<file path="src/rtl/led_bar_arbiter.sv">
// led_bar_arbiter: shares the 8-LED one-hot bar between keypad and status requesters.
// Optional macro LED_BLINK_EN makes status-owned displays blink.
module led_bar_arbiter #(
    parameter int          HOLD_CYCLES  = 50_000_000,
    parameter int          GAP_CYCLES   = 5_000_000,
    parameter logic [3:0]  IDLE_CODE    = 4'hF,
    parameter int          BLINK_CYCLES = 12_500_000
) (
    input  logic       clk,
    input  logic       reset,
    input  logic       kp_req,
    input  logic [2:0] kp_code,
    output logic       kp_ack,
    input  logic       st_req,
    input  logic [2:0] st_code,
    output logic       st_ack,
    output logic [3:0] num,
    output logic       busy,
    output logic [1:0] owner
);

    localparam int MAX_HG = (HOLD_CYCLES > GAP_CYCLES) ? HOLD_CYCLES : GAP_CYCLES;
    localparam int MAX_C  = (MAX_HG > BLINK_CYCLES) ? MAX_HG : BLINK_CYCLES;
    localparam int CW     = $clog2(MAX_C) + 1;

    localparam logic [CW-1:0] HOLD_LAST = CW'(HOLD_CYCLES - 1);
    localparam logic [CW-1:0] GAP_LAST  = CW'(GAP_CYCLES - 1);

    localparam logic [1:0] OWN_NONE = 2'b00;
    localparam logic [1:0] OWN_KP   = 2'b01;
    localparam logic [1:0] OWN_ST   = 2'b10;

    typedef enum logic [1:0] {
        S_IDLE,
        S_SHOW,
        S_GAP
    } state_t;

    state_t        r_state;
    logic [CW-1:0] r_cnt;
    logic          r_last_kp;
    logic          r_kp_ack;
    logic          r_st_ack;
    logic [3:0]    r_num;
    logic          r_busy;
    logic [1:0]    r_owner;
    logic          w_grant_st;

`ifdef LED_BLINK_EN
    localparam logic [CW-1:0] BLINK_LAST = CW'(BLINK_CYCLES - 1);
    logic [CW-1:0] r_blink_cnt;
    logic          r_blink_on;
    logic [2:0]    r_code;
`endif

    // Round-robin tie break: status wins a tie when keypad was granted last
    assign w_grant_st = st_req && (!kp_req || r_last_kp);

    // Main sequencer: arbitration, hold timing, blank gap and registered outputs
    always_ff @(posedge clk) begin
        if (reset) begin
            r_state   <= S_IDLE;
            r_cnt     <= '0;
            r_last_kp <= 1'b1;
            r_kp_ack  <= 1'b0;
            r_st_ack  <= 1'b0;
            r_num     <= IDLE_CODE;
            r_busy    <= 1'b0;
            r_owner   <= OWN_NONE;
`ifdef LED_BLINK_EN
            r_blink_cnt <= '0;
            r_blink_on  <= 1'b0;
            r_code      <= 3'd0;
`endif
        end else begin
            r_kp_ack <= 1'b0;
            r_st_ack <= 1'b0;
            unique case (r_state)
                S_IDLE: begin
                    if (kp_req || st_req) begin
                        r_state <= S_SHOW;
                        r_busy  <= 1'b1;
                        r_cnt   <= '0;
`ifdef LED_BLINK_EN
                        r_blink_cnt <= '0;
                        r_blink_on  <= 1'b1;
`endif
                        if (w_grant_st) begin
                            r_st_ack  <= 1'b1;
                            r_num     <= {1'b0, st_code};
                            r_owner   <= OWN_ST;
                            r_last_kp <= 1'b0;
`ifdef LED_BLINK_EN
                            r_code    <= st_code;
`endif
                        end else begin
                            r_kp_ack  <= 1'b1;
                            r_num     <= {1'b0, kp_code};
                            r_owner   <= OWN_KP;
                            r_last_kp <= 1'b1;
`ifdef LED_BLINK_EN
                            r_code    <= kp_code;
`endif
                        end
                    end
                end
                S_SHOW: begin
                    if (r_cnt == HOLD_LAST) begin
                        r_state <= S_GAP;
                        r_num   <= IDLE_CODE;
                        r_owner <= OWN_NONE;
                        r_cnt   <= '0;
                    end else begin
                        r_cnt <= r_cnt + 1'b1;
`ifdef LED_BLINK_EN
                        if (r_owner == OWN_ST) begin
                            if (r_blink_cnt == BLINK_LAST) begin
                                r_blink_cnt <= '0;
                                r_blink_on  <= !r_blink_on;
                                r_num       <= r_blink_on ? IDLE_CODE
                                                          : {1'b0, r_code};
                            end else begin
                                r_blink_cnt <= r_blink_cnt + 1'b1;
                            end
                        end
`endif
                    end
                end
                S_GAP: begin
                    if (r_cnt == GAP_LAST) begin
                        r_state <= S_IDLE;
                        r_busy  <= 1'b0;
                        r_cnt   <= '0;
                    end else begin
                        r_cnt <= r_cnt + 1'b1;
                    end
                end
                default: begin
                    r_state <= S_IDLE;
                    r_busy  <= 1'b0;
                    r_num   <= IDLE_CODE;
                    r_owner <= OWN_NONE;
                    r_cnt   <= '0;
                end
            endcase
        end
    end

    assign kp_ack = r_kp_ack;
    assign st_ack = r_st_ack;
    assign num    = r_num;
    assign busy   = r_busy;
    assign owner  = r_owner;

endmodule
</file>
<file path="config.mk">
export PLATFORM = asap7
export DESIGN_NAME = led_bar_arbiter
export DESIGN_NICKNAME = d
export VERILOG_FILES = /design/src/rtl/led_bar_arbiter.sv
export SDC_FILE = /design/constraint.sdc
export NUM_CORES = 1
export LEC_CHECK = 0
export ABC_AREA = 1
export BUFFER_PORTS_ARGS = -buffer_cell BUFx2_ASAP7_75t_R
export CAP_MARGIN = 20
export CORE_UTILIZATION = 48
export CORNER = TC
export DETAILED_ROUTE_END_ITERATION = 8
export PLACE_DENSITY = 0.68
export SLEW_MARGIN = 20
export SYNTH_ARGS = -nofsm -noshare
export SYNTH_HDL_FRONTEND = slang
export SYNTH_SLANG_ARGS = --single-unit
</file>
<file path="constraint.sdc">
# times in ps, capacitances in fF
create_clock -name clk -period 350 [get_ports clk]
set_clock_uncertainty 5 [all_clocks]
set_input_delay 17.5 -clock clk [delete_from_list [all_inputs] [get_ports clk]]
set_output_delay 17.5 -clock clk [all_outputs]
set_load 2 [all_outputs]
</file>
==> metrics.yaml, run 1 <==
status:
  outcome: "finished clean"
pwr:
  power_density_nw_per_um2: 5760
  max-vdd-ir-drop_uv: 1760
  leakagePower_uw: 0.0339
  finalPower_uw: 245
  power_switching_uw: 73.6
  p_sw_share_pct: 30.0
  clockPowerShare_pct: 26.4
  p_comb_share_pct: 17.2
  seqPwrFrac_pct: 56.4
  power.internal_uw: 171
routing:
  routed_wl_um: 568
  drt-initial-drc-count: 34
  dr.pass1.iters: 3
  postRouteAntennaNets: 0
  m4_length_um: 28
  viasPerCell: 5.72
  wl_per_cell_um: 1.37
  num_vias: 2369
  drc_errors: 0
  wirelength_m2_um: 238
  m3_length_um: 292
logic_synthesis:
  synth_ff_type: "DFFHQNx1"
  synthesis.area_um2: 38.9
  synthTopCellsByArea: "DFFHQNx1 29%, NAND2x1 12%, NOR2x1 11%, NOR2x2 8.6%, INVx1 5.1%"
  yosysTopAreaCell: "DFFHQNx1"
  postSynthAreaPerCell_um2: 0.123
  yosys_warnings: 1
  synth_nets: 327
  synth.top_cell.area_share_pct: 29.2
  synthTopCellsByCount: "55 x NAND2x1, 50 x NOR2x1, 45 x INVx1"
  synthDistinctLibCells: 27
  async_flop_share_pct: 0
  yosys_register_bits: 39
  netlist_instances: 317
  ys_seq_area_share_pct: 29.2
  synth_most_common_cell: "NAND2x1"
sta:
  setup_violations: 0
  slew_headroom_pct: 77.2
  min_period_ps: 307
  slew_viol_final: 0
  hold_viol: 0
  worst_pin_slew_ps: 72.9
  rsz0062_at_grt: "false"
  min_period_over_period_pct: 87.7
  fin_ws_ps: 42.9
  fmax_mhz: 3260
  fin_tns_setup_ps: 0
floorplan:
  io_pins: 19
  row_count: 33
  die_y_um: 11
  initial_core_util_pct: 48.7
  core-area_um2: 79.9
  die_area_um2: 121
  die_w_um: 11
global_routing:
  grt_usage_pct: 6.28
  grt_pass1_vias: 2297
  grt_remaining_overflow: 0
  grt_pass1_wl_um: 997
  grt_max_degree: 21
critical_path:
  worstSetupStartpointType: "flip-flop"
  path_common_cell: "NOR2x1"
  r2r_cells: 7
  cpMaxStageDelayCell: "DFFHQNx1"
  rr_endpoint: "r_cnt[15]$_SDFFE_PP0P_"
  rr_startpoint: "r_cnt[6]$_SDFFE_PP0P_"
  crit_chain: "NOR2x1, NAND2x1, NOR2x1, NAND2x1, NOR2x1, XOR2x2, NOR2x2"
  arrival_ps: 342
  crit_type: "reg -> reg"
  max_stage_delay_ps: 78
  end_kind: "flip-flop"
  rrSetupSlack_ps: 43
  critical_path_peak_fanout: 5
  critPathLaunch: "r_cnt[6]$_SDFFE_PP0P_"
  worstPathRequired_ps: 385
finish:
  stdcell_area_um2: 42.6
  fillers: 444
  layout.nets: 357
  area_growth_pct: 9.45
  antennaDiodeCount: 0
  fin_util_pct: 53.3
  drive_above_1_share_pct: 28.4
cts:
  cts_setup_buffers: 0
  htreeDepth: 2
  cts_max_path_buffers: 2
  clock-sinks: 39
  cts_tree: "done"
  clkLatencyLatePin_ps: 54
  clk_pin_slew_worst_paths_ps: 38
  cts_made_buffers: 5
  root_buffer: "BUFx2"
placement:
  dp.final_hpwl_um: 463
  portBuffers: 18
  gp_congestion: 0.519
  dpl-instance-area_um2: 41.2
  pre_cts_ws_ps: 47.7
hold_path:
  worst_hold_path.num_cells: 4
  holdCritStartpoint: "st_req"
  hold_class: "in -> reg"
  hold-path-endpoint: "st_ack$_SDFF_PP0_"
run:
  drv_cap: 0
[layer usage]
metal / part of all wire (%) / track usage, % / up-vias
M4: 4.9 / 1.78 / 10
M3: 51 / 13.4 / 62
M5: 1.6 / 1.48 / 0
M1: - / - / 1026
M6: 0 / 0 / 0
M7: 0 / 0 / -
M2: 42 / 13.6 / 1271
[kinds of logic after synthesis]
kind of cell / count (synthesis) / synth area share [%]
compound gates: 40 / 11.6
xor+xnor: 15 / 6.19
buf+inv: 55 / 8.47
flops: 39 / 29.2
simple gates: 168 / 44.5
[placed cells by master (no fill, tap or decap), types with 9 or more instances in the layout]
cell,instances
OAI21x1,12
NAND2x1,55
AOI21x1,14
INVx1,45
AO21x1,9
NOR2x2,23
AND2x2,9
BUFx2,34
NOR2x1,50
XOR2x2,12
DFFHQNx1,39
[per-stage QoR]
step                instances  hold WS [ps]
global placement          396          48.3
floorplan                 317          32.1
CTS                       414          3.01
global route              414          3.21
finish                    414          3.01
detailed placement        396          47.7
[what timing repair did]
item / CTS / global route
gates resized for setup: 0 / 0
hold endpoints to repair: 10 / 0
hold buffers: 10 / 0
[worst max-delay path by stage]
stage,to,depth (start not counted),slack [ps]
CTS,r_cnt[15]$_SDFFE_PP0P_,7,42
finish,r_cnt[15]$_SDFFE_PP0P_,7,43
global route,r_cnt[15]$_SDFFE_PP0P_,7,29
floorplan,r_cnt[0]$_SDFFE_PP0P_,8,64
global placement,r_cnt[15]$_SDFFE_PP0P_,7,52
detailed placement,r_cnt[15]$_SDFFE_PP0P_,7,48
[power by group through the flow]
stage / Combinational, µW / Clock, µW / Sequential, µW
after floorplan: 34.1 / 0 / 144
after global placement: 39.9 / 0 / 144
after detailed placement: 40.0 / 0 / 144
after CTS: 42.6 / 66.1 / 138
after global routing: 44.6 / 70.1 / 139
final: 42.1 / 64.7 / 138
[sequential cells by signal, indices dropped and copies added, names as in the netlist]
signal,cells
busy,1
kp_ack,1
num,4
owner,2
r_cnt,27
r_last_kp,1
r_state,2
st_ack,1
[final cells by class]
class	instances	area, µm²	area share [%]
clock buffers	6	0.437	1.03
clock inverters	2	0.146	0.343
inverters	48	2.19	5.14
multi-input cells	223	24.2	56.9
flip-flops and latches	39	11.4	26.7
well taps	66	1.92	4.52
repair buffers	30	2.27	5.34
[critical path: cells and delay by family, from the launching register on]
family                    cells  cell delay (ps)
DFF                           1               78
xor gates and xnor gates      1               32
and+or+nand+nor               6              176
No activity file was read; power rests on OpenSTA's default activity.
==> run 2, diff against run 1 <==
- ABC_AREA: 1 -> unset
- PLACE_DENSITY: 0.68 -> 0.69
==> run 2 against run 1 <==
Sequential cell count stayed put. Fmax shrank 6.7%. First-iteration DRC count fell by 12%. Die area shrank 22%. Final cell count shrank 25%. Total power rose by 4.1%. Largest power group unchanged. Utilization is 4.4 points higher. Non-clock buffer count up 14. Sequential share of layout area rose by 7.3 points. Combinational power decreased by 6.7%.
==> metrics.yaml, run 2 <==
logic_synthesis:
  synthesis.area_um2: 28.5
  synth_most_common_cell: "DFFHQNx1"
  async_flop_share_pct: 0
  synthTopCellsByCount: "39 x DFFHQNx1, 18 x INVx1, 18 x NAND2x1"
  synth_nets: 223
  synthTopCellsByArea: "DFFHQNx1 40%, AND2x4 5.6%, NAND2x1 5.5%, OAI21x1 5.3%, OR4x1 4.7%"
  synth_ff_type: "DFFHQNx1"
  postSynthAreaPerCell_um2: 0.134
  ys_seq_area_share_pct: 39.9
  synth.top_cell.area_share_pct: 39.9
  yosysTopAreaCell: "DFFHQNx1"
  yosys_warnings: 1
  synthDistinctLibCells: 25
  netlist_instances: 213
  yosys_register_bits: 39
routing:
  wl_per_cell_um: 1.46
  viasPerCell: 6.12
  postRouteAntennaNets: 0
  drt-initial-drc-count: 30
  num_vias: 1910
  routed_wl_um: 455
  drc_errors: 0
  dr.pass1.iters: 2
critical_path:
  end_kind: "flip-flop"
  arrival_ps: 379
  worstPathRequired_ps: 399
  worstSetupStartpointType: "flip-flop"
  rr_endpoint: "r_cnt[25]$_SDFFE_PP0P_"
  r2r_cells: 7
  rrSetupSlack_ps: 21
  critical_path_peak_fanout: 13
  crit_type: "reg -> reg"
  rr_startpoint: "r_cnt[15]$_SDFFE_PP0P_"
finish:
  fillers: 319
  area_growth_pct: 17.4
  layout_common_cells: "39 x DFFHQNx1, 29 x BUFx2, 19 x BUFx3, 18 x INVx1, 18 x NAND2x1"
  largest_reg_flops: 27
  antennaDiodeCount: 0
  multi_input_area_um2: 15.3
  largest_register: "r_cnt"
  drive_above_1_share_pct: 36.3
  fin_cells: 312
  layout.nets: 265
  regArea_um2: 11.4
  layout_commonest_cell: "DFFHQNx1"
placement:
  place_inst: 298
  portBuffers: 18
  dp.final_hpwl_um: 343
  gp_congestion: 0.529
floorplan:
  row_count: 28
  initial_core_util_pct: 49.1
  io_pins: 19
  die_area_um2: 94.1
  die_y_um: 9.70
  die_w_um: 9.70
  core-area_um2: 58.0
cts:
  cts_made_buffers: 5
  htreeDepth: 2
  clkLatencyLatePin_ps: 56
  cts_setup_buffers: 0
  clock-sinks: 39
  root_buffer: "BUFx2"
  clk_pin_slew_worst_paths_ps: 38
  cts_max_path_buffers: 2
  cts_tree: "done"
pwr:
  max-vdd-ir-drop_uv: 1630
  power_density_nw_per_um2: 7630
  leakagePower_uw: 0.0319
status:
  outcome: "finished clean"
sta:
  rsz0062_at_grt: "false"
  min_period_over_period_pct: 94.1
  slew_viol_final: 0
  fmax_mhz: 3040
  slew_headroom_pct: 80.0
  worst_pin_slew_ps: 63.9
  setup_violations: 0
  min_period_ps: 329
  hold_viol: 0
  fin_tns_setup_ps: 0
hold_path:
  holdCritStartpoint: "st_req"
  hold_class: "in -> reg"
  hold-path-endpoint: "st_ack$_SDFF_PP0_"
  worst_hold_path.num_cells: 4
global_routing:
  grt_usage_pct: 6.27
  grt_max_degree: 14
  grt_pass1_wl_um: 782
  grt_remaining_overflow: 0
  grt_pass1_vias: 1795
run:
  drv_cap: 0
run 2: cell families (layout without fill, tap and decap cells):
kind of cell              Yosys count  count (layout)  synth area share (%)
and+or+nand+nor                    98              98                  33.7
DFF                                39              39                  39.9
AOI/OAI and AO/OA                  38              38                  14.0
buffers and inverters              27              70                  6.20
xor gates and xnor gates           11              11                  6.20
run 2: cell type report:
cell class | instances | share of cell area (%)
inverter | 18 | 2.35
tap | 56 | 4.88
timing repair buffer | 44 | 10.6
multi-input combinational | 147 | 45.9
clock buffer | 6 | 1.70
clock inverter | 2 | 0.523
sequential | 39 | 34.0
run 2: through the flow:
stage	setup WS, ps	power, µW	instance area, µm²	hold slack [ps]	util (%)
final	20.8	255	33.4	7.49	57.7
after global routing	15.0	262	33.4	9.29	57.7
after CTS	23.1	256	33.4	6.24	57.7
after detailed placement	29.1	184	32.3	40.9	55.6
after global placement	30.6	183	32.3	40.7	55.6
after floorplan	19.5	177	28.5	30.6	-
run 2: per-layer routing:
layer  GRT usage, %  up-vias  routed length [µm]
M1                -      812                   -
M2             14.7      999                 192
M3             11.8       79                 216
M4             1.73       20                  27
M5             2.37        0                  17
M6                0        0                   0
M7                0        -                   0
run 2: how the worst max path moves through the flow:
stage                                 startpoint                endpoint  depth (start not counted)
after detailed placement  r_cnt[15]$_SDFFE_PP0P_  r_cnt[10]$_SDFFE_PP0P_                          7
after global routing      r_cnt[15]$_SDFFE_PP0P_  r_cnt[25]$_SDFFE_PP0P_                          7
final                     r_cnt[15]$_SDFFE_PP0P_  r_cnt[25]$_SDFFE_PP0P_                          7
after global placement    r_cnt[10]$_SDFFE_PP0P_  r_cnt[17]$_SDFFE_PP0P_                          6
after CTS                 r_cnt[15]$_SDFFE_PP0P_  r_cnt[25]$_SDFFE_PP0P_                          7
after floorplan            r_cnt[4]$_SDFFE_PP0P_  r_cnt[17]$_SDFFE_PP0P_                          7
run 2: critical path, cell delays in order, from the launching register on:
cell and delay [ps]:
DFFHQNx1 75, OR4x1 50, OR4x1 40, OR3x1 33
OA21x2 25, OA21x2 42, BUFx3 35, AND2x4 22
run 2: power by group:
group	total, µW	internal [µW]	switching [µW]
clock network	76.3	29.6	46.7
logic	39.3	19.1	20.1
registers	140	137	2.61
total	255	186	69.4
run 2: repair_timing:
item | 4_1_cts | 5_1_grt
hold buffers | 6 | 0
resized for setup | 0 | 0
endpoints found under the hold margin | 9 | 0
==> run 3, diff against run 2 <==
- CTS_CLUSTER_SIZE: unset -> 14
- REMOVE_ABC_BUFFERS: unset -> 1
==> run 3 against run 2 <==
Register-to-register slack lost 2 ps. Final cell count shrank 0.32%. Fmax shrank 0.63%. Die area is the same. Sequential power is essentially flat. Largest cell class unchanged.
==> metrics.yaml, run 3 (synthesis results as in run 2) <==
status:
  outcome: "finished clean"
placement:
  portBuffers: 18
  place_inst: 297
  gp_congestion: 0.525
  dp.final_hpwl_um: 349
hold_path:
  worst_hold_path.num_cells: 4
  hold_class: "in -> reg"
global_routing:
  grt_pass1_vias: 1769
  grt_pass1_wl_um: 794
  grt_usage_pct: 6.45
  grt_remaining_overflow: 0
  grt_max_degree: 13
floorplan:
  die_w_um: 9.70
  core-area_um2: 58.0
  row_count: 28
  die_area_um2: 94.1
  io_pins: 19
  initial_core_util_pct: 49.1
  die_y_um: 9.70
routing:
  dr.pass1.iters: 2
  drc_errors: 0
  num_vias: 1883
  drt-initial-drc-count: 21
  viasPerCell: 6.05
  postRouteAntennaNets: 0
  wl_per_cell_um: 1.50
  routed_wl_um: 467
sta:
  slew_headroom_pct: 79.0
  min_period_ps: 331
  hold_viol: 0
  min_period_over_period_pct: 94.7
  fin_tns_setup_ps: 0
  setup_violations: 0
  worst_pin_slew_ps: 67.1
  fmax_mhz: 3020
  rsz0062_at_grt: "false"
  slew_viol_final: 0
pwr:
  max-vdd-ir-drop_uv: 1670
  leakagePower_uw: 0.0314
  power_density_nw_per_um2: 7460
  finalPower_uw: 248
run:
  drv_cap: 0
finish:
  fin_cells: 311
  largest_reg_flops: 27
  layout_common_cells: "39 x DFFHQNx1, 30 x BUFx2, 19 x BUFx3, 18 x INVx1, 18 x NAND2x1"
  fillers: 318
  area_growth_pct: 16.6
  fin_util_pct: 57.3
  antennaDiodeCount: 0
  layout.nets: 264
  drive_above_1_share_pct: 36.1
  layout_commonest_cell: "DFFHQNx1"
  largest_register: "r_cnt"
cts:
  clock-sinks: 39
  clk_pin_slew_worst_paths_ps: 39
  clkLatencyLatePin_ps: 54
  ctsResizeCount: 0
  cts_max_path_buffers: 2
  htreeDepth: 2
  cts_tree: "done"
  cts_made_buffers: 5
  root_buffer: "BUFx2"
critical_path:
  r2r_cells: 6
  crit_type: "reg -> reg"
  arrival_ps: 373
  worstSetupStartpointType: "flip-flop"
  end_kind: "flip-flop"
  critical_path_peak_fanout: 8
  worstPathRequired_ps: 392
-- run 3: repair_timing --
action	in CTS	in global routing
setup buffers	0	0
hold buffers	6	0
hold endpoints to repair	9	0
-- run 3: final cells by class --
type                            instances  area [µm²]  share of cell area (%)
Sequential cell                        39        11.4                    34.3
Clock buffer                            7       0.554                    1.67
Timing Repair Buffer                   43        3.41                    10.3
Tap cell                               56        1.63                    4.92
Multi-Input combinational cell        147        15.3                    46.2
Inverter                               18       0.787                    2.37
Clock inverter                          1       0.102                   0.307
-- run 3: through the flow --
stage / setup WS [ps] / hold WS (ps) / instance area (µm²)
final: 18.7 / 8.39 / 33.2
after global routing: 12.9 / 8.63 / 33.2
after CTS: 20.8 / 5.90 / 33.2
after detailed placement: 25.2 / 40.2 / 32.1
after global placement: 27.9 / 40.8 / 32.1
after floorplan: 6.94 / 7.21 / 27.5
-- run 3: critical path: stages, from the launching register on --
cell,delay (ps)
DFFHQNx1,69
OR4x1,49
OR4x1,45
OR3x1,54
OR4x1,47
XOR2x2,36
AND2x4,18
-- run 3: per-layer routing --
layer | share of wire, % | wire length [µm] | vias to the layer above | track usage (%)
M7 | 0 | 0 | - | 0
M6 | 0 | 0 | 0 | 0
M5 | 2.6 | 12 | 0 | 2.11
M4 | 5.4 | 25 | 13 | 1.98
M3 | 50 | 235 | 62 | 13.0
M2 | 41 | 193 | 998 | 14.2
M1 | - | - | 810 | -
-- run 3: final timing paths --
path | slack, ps | to | start
setup / recovery | 19 | r_cnt[26]$_SDFFE_PP0P_ | r_cnt[11]$_SDFFE_PP0P_
hold / removal | 8 | st_ack$_SDFF_PP0_ | st_req
setup reg to reg | 19 | r_cnt[26]$_SDFFE_PP0P_ | r_cnt[11]$_SDFFE_PP0P_
hold reg to reg | 63 | r_cnt[1]$_SDFFE_PP0P_ | r_cnt[1]$_SDFFE_PP0P_
-- run 3: power breakdown --
part / leakage (µW) / switching, µW / internal, µW / total (µW)
sequential: 0.00859 / 2.56 / 137 / 140
clock: 0.000674 / 44.9 / 24.4 / 69.3
combinational: 0.0222 / 20.0 / 18.8 / 38.8
